**config.mk**
```make
export PLATFORM = asap7
export DESIGN_NAME = pc_sequencer
export DESIGN_NICKNAME = d
export VERILOG_FILES = /design/src/rtl/pc_pkg.sv /design/src/rtl/pc_sequencer_ret_stack.sv /design/src/rtl/pc_sequencer.sv
export SDC_FILE = /design/constraint.sdc
export NUM_CORES = 1
export LEC_CHECK = 0
export BUFFER_PORTS_ARGS = -buffer_cell BUFx2_ASAP7_75t_R
export CORE_ASPECT_RATIO = 0.6
export CORE_UTILIZATION = 62
export CORNER = WC
export DETAILED_ROUTE_END_ITERATION = 16
export PLACE_DENSITY = 0.86
export SYNTH_ARGS = -nofsm -noshare
export SYNTH_HDL_FRONTEND = slang
export SYNTH_SLANG_ARGS = --single-unit
```
**constraint.sdc**
```tcl
# times in ps, capacitances in fF
create_clock -name clk -period 1050 [get_ports clk]
set_input_delay 105 -clock clk [delete_from_list [all_inputs] [get_ports clk]]
set_output_delay 105 -clock clk [all_outputs]
set_load 5 [all_outputs]
```
**src/rtl/pc_pkg.sv**
```systemverilog
// Shared definitions for the program-counter sequencer: next-pc select
// encoding and the stack-pointer width helpers.
package pc_pkg;

   typedef enum logic [2:0] {
      NPC_HOLD,
      NPC_INC,
      NPC_JUMP,
      NPC_CALL,
      NPC_RET
   } npc_sel_e;

   // sp must represent 0..depth inclusive, hence depth+1 states.
   function automatic int sp_width(input int depth);
      return $clog2(depth + 1);
   endfunction

   function automatic int idx_width(input int depth);
      return (depth > 1) ? $clog2(depth) : 1;
   endfunction

endpackage

```
**src/rtl/pc_sequencer_ret_stack.sv**
```systemverilog
// Return-address LIFO. The caller only asserts push/pop when legal, so no
// overflow/underflow detection lives here.
module ret_stack
   import pc_pkg::*;
#(
   parameter int ADDR_W      = 5,
   parameter int STACK_DEPTH = 4,
   parameter int SP_W        = sp_width(STACK_DEPTH)
) (
   input  logic              clk,
   input  logic              rstn,
   input  logic              push,
   input  logic              pop,
   input  logic [ADDR_W-1:0] wdata,
   output logic [ADDR_W-1:0] rdata,
   output logic [SP_W-1:0]   sp,
   output logic              empty,
   output logic              full
);

   localparam int              IDX_W    = idx_width(STACK_DEPTH);
   localparam logic [SP_W-1:0] SP_ONE   = SP_W'(1);
   localparam logic [SP_W-1:0] SP_DEPTH = SP_W'(STACK_DEPTH);

   logic [ADDR_W-1:0] r_mem [STACK_DEPTH];
   logic [SP_W-1:0]   r_sp;
   logic [IDX_W-1:0]  w_wr_idx;
   logic [IDX_W-1:0]  w_rd_idx;

   assign w_wr_idx = IDX_W'(r_sp);
   assign w_rd_idx = IDX_W'(r_sp - SP_ONE);

   always_ff @(posedge clk or negedge rstn) begin
      if (!rstn) begin
         r_sp <= '0;
      end else if (push) begin
         r_sp <= r_sp + SP_ONE;
      end else if (pop) begin
         r_sp <= r_sp - SP_ONE;
      end
   end

   // NOTE: storage is deliberately left out of reset; sp alone defines
   // which entries are valid, and an unreset array maps onto plain RAM/flops.
   always_ff @(posedge clk) begin
      if (push) begin
         r_mem[w_wr_idx] <= wdata;
      end
   end

   assign rdata = r_mem[w_rd_idx];
   assign sp    = r_sp;
   assign empty = (r_sp == '0);
   assign full  = (r_sp == SP_DEPTH);

endmodule

```
**src/rtl/pc_sequencer.sv**
```systemverilog
// Program-counter sequencer: increment, jump with link, call/return via an
// internal return stack, stall, and a start bubble after reset.
module pc_sequencer
   import pc_pkg::*;
#(
   parameter int                ADDR_W      = 5,
   parameter int                STACK_DEPTH = 4,
   parameter logic [ADDR_W-1:0] RESET_ADDR  = '0,
   localparam int               SP_W        = sp_width(STACK_DEPTH)
) (
   input  logic              clk,
   input  logic              rstn,
   input  logic              stall,
   input  logic              jump,
   input  logic              call,
   input  logic              ret,
   input  logic [ADDR_W-1:0] target,
   input  logic              err_clr,
   output logic [ADDR_W-1:0] pc,
   output logic [ADDR_W-1:0] link,
   output logic [SP_W-1:0]   sp,
   output logic              stack_empty,
   output logic              stack_full,
   output logic              stk_err
);

   logic [ADDR_W-1:0] r_pc;
   logic [ADDR_W-1:0] r_link;
   logic              r_started;
   logic              r_err;

   npc_sel_e          w_sel;
   logic              w_push;
   logic              w_pop;
   logic              w_err_set;
   logic [ADDR_W-1:0] w_pc_inc;
   logic [ADDR_W-1:0] w_top;
   logic              w_empty;
   logic              w_full;

   assign w_pc_inc = r_pc + ADDR_W'(1);

   // Priority: stall > ret > call > jump > increment.
   always_comb begin
      // NOTE: every output of this block gets a default before any branch so
      // no path leaves a signal unassigned and no latch is inferred.
      w_sel     = NPC_HOLD;
      w_push    = 1'b0;
      w_pop     = 1'b0;
      w_err_set = 1'b0;
      if (!stall) begin
         if (ret) begin
            if (w_empty) begin
               w_err_set = 1'b1;
            end else begin
               w_sel = NPC_RET;
               w_pop = 1'b1;
            end
         end else if (call) begin
            if (w_full) begin
               w_err_set = 1'b1;
            end else begin
               w_sel  = NPC_CALL;
               w_push = 1'b1;
            end
         end else if (jump) begin
            w_sel = NPC_JUMP;
         end else if (r_started) begin
            w_sel = NPC_INC;
         end
      end
   end

   // NOTE: state is updated with non-blocking assignments so every register
   // samples pre-edge values (link captures the old pc, not the new one).
   always_ff @(posedge clk or negedge rstn) begin
      if (!rstn) begin
         r_pc      <= RESET_ADDR;
         r_link    <= '0;
         r_started <= 1'b0;
         r_err     <= 1'b0;
      end else begin
         if (!stall) begin
            r_started <= 1'b1;
         end
         case (w_sel)
            NPC_INC: r_pc <= w_pc_inc;
            NPC_JUMP, NPC_CALL: begin
               r_pc   <= target;
               r_link <= r_pc;
            end
            NPC_RET: r_pc <= w_top;
            default: ;
         endcase
         if (w_err_set) begin
            r_err <= 1'b1;
         end else if (err_clr) begin
            r_err <= 1'b0;
         end
      end
   end

   ret_stack #(
      .ADDR_W      (ADDR_W),
      .STACK_DEPTH (STACK_DEPTH),
      .SP_W        (SP_W)
   ) u_stack (
      .clk   (clk),
      .rstn  (rstn),
      .push  (w_push),
      .pop   (w_pop),
      .wdata (w_pc_inc),
      .rdata (w_top),
      .sp    (sp),
      .empty (w_empty),
      .full  (w_full)
   );

   assign pc          = r_pc;
   assign link        = r_link;
   assign stack_empty = w_empty;
   assign stack_full  = w_full;
   assign stk_err     = r_err;

endmodule

```
# Word level (Yosys, flattened, before mapping)
# Memory sizes are Yosys's and may differ from the RTL's.
# Index checks and enable logic that the tools add are counted.
dict set report op_classes {
  n_reduce_logical 5
  n_addsub 3
  eq_ne 5
  n_mux 26
}
# op count
set op_table {}
lappend op_table {{$mux 3} 6}
lappend op_table {{$mux 1} 17}
lappend op_table {{$pmux 5 s3} 1}
lappend op_table {{$eq 3x2->1 const B} 2}
lappend op_table {{$eq 3x3->1 const B} 2}
lappend op_table {{$add 5x1->5 const B} 1}
lappend op_table {{$mux 2} 2}
lappend op_table {{$reduce_bool 2->1} 2}
lappend op_table {{$add 3x1->3 const B} 1}
lappend op_table {{$eq 3x1->1 const B} 1}
lappend op_table {{$logic_not 3->1} 1}
lappend op_table {{$reduce_bool 3->1} 1}
lappend op_table {{$sub 3x1->3 const B} 1}
lappend op_table {{$reduce_or 2->1} 1}
dict set report totals {
  mem_count 1
  mem_bits_rw 20
  out_inout_bits 16
  ff_bits 15
}
# name words word_bits rd rd_clocked_by_memory_dff write_ports line
set memory_table {}
lappend memory_table {u_stack.r_mem 4 5 1 0 1 pc_sequencer_ret_stack.sv:25} ;# logic [ADDR_W-1:0] r_mem [STACK_DEPTH];

# Logic depth before layout (Yosys ltp)
# Gate-level depths: netlist (run 1).
dict set report depth {
  word_depth 8
  mapped_depth 7
  depth_no_buf 5
}

# By module
# From an unflattened synthesis (run 1), not the netlist that was laid out.
dict set report hier_totals {
  cells_unflattened 193
  hier_area_um2 27.060
}
# module n_inst area_per_inst_um2 seq_area_each_um2 cells_per_inst
set modules_own_cells {}
lappend modules_own_cells {ret_stack 1 16.592 6.969 119}
lappend modules_own_cells {pc_sequencer 1 10.468 4.549 74}

# Least setup slack after synthesis (run 1)
# Ideal clock, no wire load.
dict set report synth_path {
  kind {reg2reg}
  startpoint {register u_stack.r_sp[2], in the netlist u_stack.sp[2]}
  endpoint {register r_pc[1], in the netlist pc[1]}
  arrival_time_ps 383.5
  path_stages_with_launch 8
  required_time_ps 1016.0
  path_slack_ps 632.5
  synth_period_minus_slack_ps 417.5
  path_cell_list {DFFASRHQNx1 AND3x1 BUFx6f OR3x1 OA211x2 BUFx6f NAND2x1 OA21x2}
}
dict set report synth_via {
  elab_cells_between_ends 14
}
# element line
set synth_lines {}
lappend synth_lines {{start: declaration} pc_sequencer_ret_stack.sv:26} ;# logic [SP_W-1:0] r_sp;
lappend synth_lines {{start signal: assignment} pc_sequencer_ret_stack.sv:37} ;# r_sp <= r_sp + SP_ONE;
lappend synth_lines {{start signal: assignment} pc_sequencer_ret_stack.sv:39} ;# r_sp <= r_sp - SP_ONE;
lappend synth_lines {{$logic_not 3->1 (*)} pc_sequencer_ret_stack.sv:53} ;# assign empty = (r_sp == '0);
lappend synth_lines {{via stack_empty} pc_sequencer.sv:22} ;# output logic stack_empty,
lappend synth_lines {{$mux 3 (*)} pc_sequencer.sv:53} ;# if (w_empty) begin
lappend synth_lines {{$mux 3 (*)} pc_sequencer.sv:52} ;# if (ret) begin
lappend synth_lines {{$mux 3 (*)} pc_sequencer.sv:51} ;# if (!stall) begin
lappend synth_lines {{$eq 3x2->1} pc_sequencer.sv:86} ;# case (w_sel)
lappend synth_lines {{$reduce_or 2->1} pc_sequencer.sv:86}
lappend synth_lines {{$pmux 5 s3 / $reduce_bool 3->1 (equally long branches)} -}
lappend synth_lines {{end signal: assignment} pc_sequencer.sv:87} ;# NPC_INC: r_pc <= w_pc_inc;
lappend synth_lines {{end signal: assignment} pc_sequencer.sv:89} ;# r_pc <= target;
lappend synth_lines {{end signal: assignment} pc_sequencer.sv:92} ;# NPC_RET: r_pc <= w_top;
lappend synth_lines {{end: declaration} pc_sequencer.sv:27} ;# logic [ADDR_W-1:0] r_pc;
# Mark *: on every way through the listed nets, which the timed path passes. The rest lies on a longest branch.
# A chain may end at the register's enable or synchronous reset.

# Worst setup path in the final report (run 1)
dict set report layout_path {
  startpoint {register u_stack.r_sp[1], in the netlist u_stack.sp[1]}
  endpoint {output port stack_full}
}
dict set report layout_via {
  elab_chain_len 1
}
# element line
set layout_lines {}
lappend layout_lines {{$eq 3x3->1} pc_sequencer_ret_stack.sv:54} ;# assign full = (r_sp == SP_DEPTH);
lappend layout_lines {{end: declaration} pc_sequencer.sv:23} ;# output logic stack_full,
# No other way between the ends.

==> results of run 1 <==
## stage by stage
step	util (%)	worst slack [ps]	instances
after floorplan	-	632.5	221
after detailed placement	71.52	610.0	271
final	73.31	534.6	279
after global routing	73.31	517.0	279
after global placement	71.52	614.6	271
after CTS	73.31	535.8	279
## cell usage after synthesis, types with 3 or more instances
master	n	area (µm²)
OA21x2	35	3.572
AND2x2	3	0.2624
BUFx2	3	0.2187
NAND2x1	34	2.974
NOR2x1	6	0.5249
AND3x1	3	0.2624
BUFx6f	3	0.4374
DFFHQNx1	20	5.832
OR3x1	12	1.050
XNOR2x2	4	0.6415
AO221x1	5	0.7290
INVx1	25	1.094
OA211x2	11	1.283
AO21x1	5	0.4374
DFFASRHQNx1	15	5.686
BUFx3	6	0.5249
## layer usage
layer	vias to the layer above	track usage [%]	share of wire, %
M1	742	-	-
M2	1016	20.40	38
M3	154	16.66	46
M4	27	3.016	12
M5	0	1.811	2.6
M6	0	0	0
M7	-	0	0
## path summary, 6_finish.rpt
path	to	slack, ps	cells past startpoint
worst min-delay path	u_stack.sp[0]$_DFFE_PN0P_	24	1
max in group asynchronous	u_stack.sp[1]$_DFFE_PN0P_	990	1
min in group clk	stk_err$_DFFE_PN0P_	29	2
worst max register to register	pc[4]$_DFFE_PN0P_	589	5
worst min register to register	r_started$_DFFE_PN0N_	80	1
worst max-delay path	stack_full	535	4
## power by group through the flow
stage                     combinational (mW)  clock, mW  sequential, mW
after floorplan                       0.0821          0          0.0658
after global placement                0.0884          0          0.0690
after detailed placement              0.0890          0          0.0692
after CTS                             0.0895     0.0188          0.0680
after global routing                  0.0932     0.0199          0.0689
final                                 0.0895     0.0188          0.0681
## worst max-delay path, delay by kind of cell (launching register included)
family	cells	cell delay [ps]
buffers and inverters	2	141
AND/OR/NAND/NOR	2	80
flip-flops	1	108
## cell type report
type / count / area share [%]
multi-input cells: 130 / 43.36
clock inverters: 2 / 0.5755
inverters: 27 / 3.981
well taps: 36 / 3.453
flip-flops and latches: 35 / 37.89
repair buffers: 28 / 6.715
tie cells: 15 / 2.158
clock buffers: 6 / 1.871
## registers in the layout, summed over array words and instances (netlist names)
| name | count |
|---|---|
| link | 5 |
| pc | 5 |
| u_stack.r_mem | 20 |
| r_started | 1 |
| stk_err | 1 |
| u_stack.sp | 3 |
## kinds of logic after synthesis
| logic type | count (synthesis) |
|---|---|
| buffers and inverters | 41 |
| other | 1 |
| XOR/XNOR | 5 |
| AND/OR/NAND/NOR | 65 |
| AO/OA/AOI/OAI | 60 |
| flip-flops | 35 |
==> impl_metrics.yaml, run 1 <==
clock_tree:
  cts_tree: "built"
  ctsHoldBuffers: 0
  clkLatencyLatePin_ps: 81
  h-tree-depth: 2
  cts_sinks: 35
  cts_buffer_depth: 2
  clk_pin_slew_worst_paths_ps: 57
  cts_root_buf: "BUFx2"
  ctsResizeCount: 0
  cts_made_buffers: 5
  cts_setup_buffers: 0
yosys:
  synth-simple-area-share_pct: 21.42
  synthFlopType: "DFFHQNx1"
  avgSynthCellArea_um2: 0.1322
  syn_area_um2: 27.37
  synth-compound-area-share_pct: 23.81
  synthXorXnorAreaFrac_pct: 2.930
  async_flop_share_pct: 42.86
  ys_seq_area_share_pct: 42.09
  synth-seq-cells: 35
  ys.warnings.count: 1
  synth_cell_types: 29
  synthCells: 207
  synth_comb_area_leader: "compound AO/OA/AOI/OAI gates"
  synthAdderAreaFrac_pct: 0
sta:
  finalCritPeriodShare_pct: 49.09
  fmax_mhz: 1940
  fin_crit_ps: 515.4
  finalHoldViolations: 0
  setup_viol: 0
  rsz0062_at_grt: "no"
  fin_worst_skew_ps: 9.320
  worstMarginPinSlew_ps: 168.4
  maxSlewViolCount: 0
  whs_ps: 23.72
  setup-tns-final_ps: 0
  max_slew_margin_pct: 47.39
layout:
  layout_commonest_cell: "OA21x2"
  final-seq-area_um2: 11.52
  drive_above_1_share_pct: 38.68
  postLayoutCellArea_um2: 30.40
  syn_to_final_growth_pct: 11.08
  layout_common_cells: "35 x OA21x2, 34 x NAND2x1, 33 x BUFx2, 25 x INVx1, 20 x DFFHQNx1"
  fin_nets: 254
  multiInputGateArea_um2: 13.18
  fillers: 231
  antenna_cells: 0
floorplan:
  initial_utilization_pct: 66.00
  die_area_um2: 75.58
  coreArea_um2: 41.47
  num_rows: 18
  die_x_um: 10.58
  fp.dieH_um: 7.146
  boundaryPins: 28
placed_design:
  placed_cell_area_um2: 29.66
  place.gp.congestion: 0.5345
  dp_hpwl_um: 387.1
  numPortBuffers: 27
routing:
  vias_per_cell: 6.950
  dr_total_vias: 1939
  m2_length_um: 194
  ant_nets: 0
  drcViolationCount: 0
  wl_per_cell_um: 1.810
  first_pass_iters: 5
  drtIter0Drc: 79
  m4WireLength_um: 63
  wirelength_um: 505
  dr_wl_m3_um: 233
power:
  switching_share_pct: 39.08
  p_sw_mw: 0.06891
  p_int_mw: 0.1071
  power_mw: 0.1763
  pwr_density_cell_mw_per_mm2: 5800
  power_frac_clock_pct: 10.7
  p_leak_nw: 296.9
  vdd_drop_max_v: 0.001877
  seqPwrFrac_pct: 38.6
  pwr-share-comb_pct: 50.7
critical_path:
  cp_slowest_cell: "DFFASRHQNx1"
  cpPeakStageDelay_ps: 108
  crit_path_start_kind: "flip-flop"
  end_kind: "output port"
  cp-startpoint: "u_stack.sp[1]$_DFFE_PN0P_"
  cp_max_fo: 27
  crit_arrival_ps: 410
  cp.required_ps: 945
  reg2reg_from: "u_stack.sp[0]$_DFFE_PN0P_"
  cpMostUsedCell: "BUFx2"
  crit_chain: "BUFx2, NAND2x1, NOR2x1, BUFx2"
  crit_type: "reg2out"
grt:
  grt_overflow: 0
  grt_max_degree: 28
  grt_pass1_vias: 1723
  grt_pass1_wl_um: 809
  groute.usage.overall_pct: 8.591
status:
  status: "finished, final reports clean"
min_path:
  hp-class: "in2async"
flow_run:
  max-cap-violations: 0
Note: power is estimated with default switching activity, not from simulation.
==> run 2, diff against run 1 <==
--- a/config.mk
+++ b/config.mk
@@ -5,12 +5,13 @@
 export SDC_FILE = /design/constraint.sdc
 export NUM_CORES = 1
 export LEC_CHECK = 0
+export ABC_AREA = 1
 export BUFFER_PORTS_ARGS = -buffer_cell BUFx2_ASAP7_75t_R
 export CORE_ASPECT_RATIO = 0.6
-export CORE_UTILIZATION = 62
+export CORE_UTILIZATION = 59
 export CORNER = WC
 export DETAILED_ROUTE_END_ITERATION = 16
-export PLACE_DENSITY = 0.86
+export PLACE_DENSITY = 0.82
 export SYNTH_ARGS = -nofsm -noshare
 export SYNTH_HDL_FRONTEND = slang
 export SYNTH_SLANG_ARGS = --single-unit
==> constraint.sdc (replaced) <==
# times in ps, capacitances in fF
create_clock -name clk -period 534 [get_ports clk]
set_input_delay 53.4 -clock clk [delete_from_list [all_inputs] [get_ports clk]]
set_output_delay 53.4 -clock clk [all_outputs]
set_load 5 [all_outputs]
==> impl_metrics.yaml, run 2 <==
routing:
  m4WireLength_um: 52
  wl_per_cell_um: 1.571
  drcViolationCount: 0
  dr_wl_m3_um: 228
  dr_total_vias: 2117
  wirelength_um: 531
  first_pass_iters: 4
  vias_per_cell: 6.263
  m2_length_um: 233
  drtIter0Drc: 20
  ant_nets: 0
yosys:
  yosysTopAreaCell: "DFFHQNx1"
  yosys-top-cells-count: "41 x NOR2x1, 40 x INVx1, 27 x AO21x1, 26 x NAND2x1, 20 x DFFHQNx1"
  synthCells: 246
  synthMostInstantiatedCell: "NOR2x1"
  ys_seq_area_share_pct: 36.46
  synth-seq-cells: 35
  avgSynthCellArea_um2: 0.1284
  async_flop_share_pct: 42.86
  syn_area_um2: 31.60
  synthFlopType: "DFFHQNx1"
  synth_area_leaders: "DFFHQNx1 18%, DFFASRHQNx1 18%, NOR2x1 11%"
  synth_cell_types: 29
  ys.warnings.count: 1
  synth_top_area_share_pct: 18.46
critical_path:
  end_kind: "output port"
  crit_path_start_kind: "flip-flop"
  cp.required_ps: 481
  crit_arrival_ps: 427
  cp_max_fo: 7
  rr_endpoint: "pc[1]$_DFFE_PN0P_"
  cp-startpoint: "u_stack.sp[0]$_DFFE_PN0P_"
  reg2reg_from: "u_stack.sp[0]$_DFFE_PN0P_"
  ff2ff_setup_slack_ps: 81
  rr_worst_depth: 9
  crit_type: "reg2out"
layout:
  drive_above_1_share_pct: 23.15
  fin_nets: 309
  postLayoutCellArea_um2: 35.68
  layout.cells.non_filler: 338
  antenna_cells: 0
  fillers: 266
  layout_common_cells: "43 x BUFx2, 41 x NOR2x1, 40 x INVx1, 27 x AO21x1, 26 x NAND2x1"
  syn_to_final_growth_pct: 12.92
  regMostFlops: "u_stack.r_mem"
  largest_reg_flops: 20
  layout_commonest_cell: "BUFx2"
floorplan:
  fp.dieH_um: 7.668
  coreArea_um2: 50.74
  die_area_um2: 87.78
  die_x_um: 11.45
  num_rows: 20
  initial_utilization_pct: 62.27
  boundaryPins: 28
sta:
  setup_ws_ps: 53.37
  finalHoldViolations: 0
  worstMarginPinSlew_ps: 142.5
  maxSlewViolCount: 0
  fin_crit_ps: 480.6
  fmax_mhz: 2081
  fin_worst_skew_ps: 9.137
  max_slew_margin_pct: 55.47
  setup_viol: 0
  finalCritPeriodShare_pct: 90.00
  rsz0062_at_grt: "no"
  setup-tns-final_ps: 0
placed_design:
  dp_hpwl_um: 434.5
  pre_cts_ws_ps: 83.57
  place.gp.congestion: 0.5503
  placed_cell_area_um2: 34.77
  placedCellCount: 326
  numPortBuffers: 27
flow_run:
  max-cap-violations: 0
power:
  p_leak_nw: 330.4
  pwr_density_cell_mw_per_mm2: 10520
  vdd_drop_max_v: 0.004481
  power_mw: 0.3754
grt:
  grt_max_degree: 16
  grt_overflow: 0
  grt_pass1_wl_um: 873
  groute.usage.overall_pct: 7.876
  grt_pass1_vias: 1888
clock_tree:
  clkLatencyLatePin_ps: 81
  cts_root_buf: "BUFx2"
  ctsResizeCount: 0
  cts_made_buffers: 5
  cts_setup_buffers: 0
  clk_pin_slew_worst_paths_ps: 58
  cts_buffer_depth: 2
  ctsHoldBuffers: 4
  cts_sinks: 35
  h-tree-depth: 2
  cts_tree: "built"
status:
  status: "finished, final reports clean"
min_path:
  hold_end: "r_started$_DFFE_PN0N_"
  hold_start: "stall"
  hp-class: "in2reg"
  holdPathStages: 3
run 2: worst max path at each step:
stage	slack [ps]	to
5_1_grt	39	sp[0]
3_5_place_dp	84	u_stack.sp[2]$_DFFE_PN0P_
4_1_cts	52	sp[0]
3_3_place_gp	90	pc[1]$_DFFE_PN0P_
2_1_floorplan	132	pc[3]$_DFFE_PN0P_
6_report	53	sp[0]
run 2: kinds of logic (layout without fill, tap and decap cells):
family          after synthesis  count (layout)  synth area share (%)
flops                        35              35                 36.46
other cells                   1              15                0.1384
compound gates               50              50                 16.15
xor+xnor                      6               6                 3.046
simple gates                100             100                 34.01
buf+inv                      54              92                 10.20
run 2: per-stage QoR:
step                util (%)  hold slack [ps]
floorplan                  -            25.15
global placement       68.53            73.48
detailed placement     68.53            73.96
CTS                    70.32            7.761
global route           70.32            5.512
finish                 70.32            7.181
run 2: metal layers:
| metal | track usage [%] | vias to the layer above | part of all wire [%] |
|---|---|---|---|
| M7 | 0 | - | 0 |
| M4 | 2.873 | 25 | 9.8 |
| M2 | 19.96 | 1131 | 44 |
| M1 | - | 844 | - |
| M6 | 0 | 0 | 0 |
| M5 | 2.557 | 0 | 3.0 |
| M3 | 13.46 | 117 | 43 |
run 2: report_power, final:
part           switching (mW)  total, mW  internal, mW
registers              0.0245      0.134         0.110
logic                   0.126      0.208        0.0818
clock network          0.0231     0.0330       0.00990
run 2: area by class of cell:
type | count | area [µm²] | area share, %
Sequential cell | 35 | 11.52 | 32.28
Tie cell | 15 | 0.6561 | 1.839
Multi-Input combinational cell | 156 | 16.81 | 47.12
Clock buffer | 5 | 0.3645 | 1.022
Tap cell | 40 | 1.166 | 3.269
Clock inverter | 3 | 0.2479 | 0.6947
Timing Repair Buffer | 38 | 2.770 | 7.765
Inverter | 46 | 2.143 | 6.007
run 2: worst max-delay path, cell delays in order (launching register included):
cell and delay (ps):
DFFASRHQNx1 153, BUFx2 71, INVx2 18, BUFx2 49, BUFx2 54
==> run 3, diff against run 2 <==
--- a/config.mk
+++ b/config.mk
@@ -11,6 +11,7 @@
 export CORE_UTILIZATION = 59
 export CORNER = WC
 export DETAILED_ROUTE_END_ITERATION = 16
+export GPL_TIMING_DRIVEN = 0
 export PLACE_DENSITY = 0.82
 export SYNTH_ARGS = -nofsm -noshare
 export SYNTH_HDL_FRONTEND = slang
==> impl_metrics.yaml, run 3 (synthesis results as in run 2) <==
routing:
  drcViolationCount: 0
  drtIter0Drc: 41
  wirelength_um: 504
  wl_per_cell_um: 1.491
  first_pass_iters: 3
  ant_nets: 0
  vias_per_cell: 6.003
  dr_total_vias: 2029
layout:
  drive_above_1_share_pct: 23.15
  syn_to_final_growth_pct: 14.49
  antenna_cells: 0
  regMostFlops: "u_stack.r_mem"
  layout_commonest_cell: "NOR2x1"
  largest_reg_flops: 20
  multiInputGateArea_um2: 16.81
  final-seq-area_um2: 11.52
  fin_nets: 309
  layout_common_cells: "41 x NOR2x1, 40 x INVx1, 37 x BUFx2, 27 x AO21x1, 26 x NAND2x1"
  fillers: 290
critical_path:
  crit_type: "reg2out"
  cp_slowest_cell: "DFFASRHQNx1"
  cp.required_ps: 481
  crit_arrival_ps: 387
  cp_max_fo: 10
  cpPeakStageDelay_ps: 122
  crit_chain: "BUFx6f, AND2x4, NAND2x1, INVx1, BUFx2"
  ff2ff_setup_slack_ps: 103
  rr_worst_depth: 9
  crit_path_start_kind: "flip-flop"
  reg2reg_from: "u_stack.sp[1]$_DFFE_PN0P_"
  cp-startpoint: "u_stack.sp[0]$_DFFE_PN0P_"
  end_kind: "output port"
  endpoint: "stack_full"
  rr_endpoint: "pc[2]$_DFFE_PN0P_"
sta:
  fmax_mhz: 2273
  worstMarginPinSlew_ps: 136.6
  rsz0062_at_grt: "no"
  finalHoldViolations: 0
  setup-tns-final_ps: 0
  max_slew_margin_pct: 57.30
  finalCritPeriodShare_pct: 82.38
  setup_viol: 0
  fin_worst_skew_ps: 8.956
  maxSlewViolCount: 0
  fin_crit_ps: 439.9
grt:
  grt_overflow: 0
  grt_pass1_wl_um: 858
  grt_max_degree: 16
  groute.usage.overall_pct: 7.736
  grt_pass1_vias: 1910
clock_tree:
  clk_pin_slew_worst_paths_ps: 54
  ctsResizeCount: 0
  cts_setup_buffers: 0
  cts_sinks: 35
  ctsHoldBuffers: 3
  cts_made_buffers: 5
  h-tree-depth: 2
  cts_tree: "built"
  cts_buffer_depth: 2
  clkLatencyLatePin_ps: 81
  cts_root_buf: "BUFx2"
floorplan:
  coreArea_um2: 50.74
  boundaryPins: 28
  initial_utilization_pct: 62.27
  fp.dieH_um: 7.668
  num_rows: 20
  die_area_um2: 87.78
  die_x_um: 11.45
placed_design:
  dp_hpwl_um: 406.4
  place.gp.congestion: 0.5643
  numPortBuffers: 27
flow_run:
  max-cap-violations: 0
status:
  status: "finished, final reports clean"
power:
  p_leak_nw: 350.3
  vdd_drop_max_v: 0.004429
  pwr_density_cell_mw_per_mm2: 10430
  power_mw: 0.3772
min_path:
  hp-class: "in2reg"
## run 3: cell count changes in the layout (fill, tap and decap cells not counted)
cell     previous run  this run
BUFx2              43        37
BUFx3               0         3
BUFx12f             0         2
BUFx6f              0         1
## run 3: worst min-delay path by stage
stage                     depth (start not counted)                    end  start  slack, ps
after floorplan                                   0    link[0]$_DFFE_PN0P_   rstn         25
after global placement                            1    stk_err$_DFFE_PN0P_   rstn         73
after detailed placement                          1    stk_err$_DFFE_PN0P_   rstn         74
after CTS                                         3  r_started$_DFFE_PN0N_  stall          8
after global routing                              3  r_started$_DFFE_PN0N_  stall          3
final                                             3  r_started$_DFFE_PN0N_  stall         10
## run 3: power breakdown
group	leakage, nW	internal, mW	switching [mW]
clock network	8.60	0.00985	0.0224
logic	243	0.0852	0.129
registers	98.7	0.110	0.0204
## run 3: cell type report
type	count	share of cell area [%]
clock inverters	3	0.6852
inverters	46	5.925
multi-input cells	156	46.47
plain buffers	8	2.983
repair buffers	30	6.046
clock buffers	5	1.008
tie cells	15	1.814
well taps	40	3.225
flip-flops and latches	35	31.84
## run 3: metal layers
layer	up-vias	wire length [µm]	GRT usage, %
M7	-	0	0
M6	0	0	0
M5	0	17	2.852
M4	23	43	3.142
M3	87	220	13.79
M2	1075	222	18.43
M1	844	-	-
## run 3: worst max-delay path, delay by kind of cell (launching register included)
| kind | cells | cell delay, ps |
|---|---|---|
| buffers and inverters | 3 | 114 |
| flip-flops | 1 | 122 |
| AND/OR/NAND/NOR | 2 | 69 |
## run 3: per-stage QoR
stage,setup WS (ps),instances,utilization (%),instance area (µm²),hold slack (ps)
floorplan,131.8,260,-,32.21,25.15
global placement,116.4,327,69.66,35.34,72.80
detailed placement,114.1,327,69.66,35.34,73.55
CTS,89.96,338,71.29,36.17,7.582
global route,77.01,338,71.29,36.17,3.018
finish,94.08,338,71.29,36.17,9.586
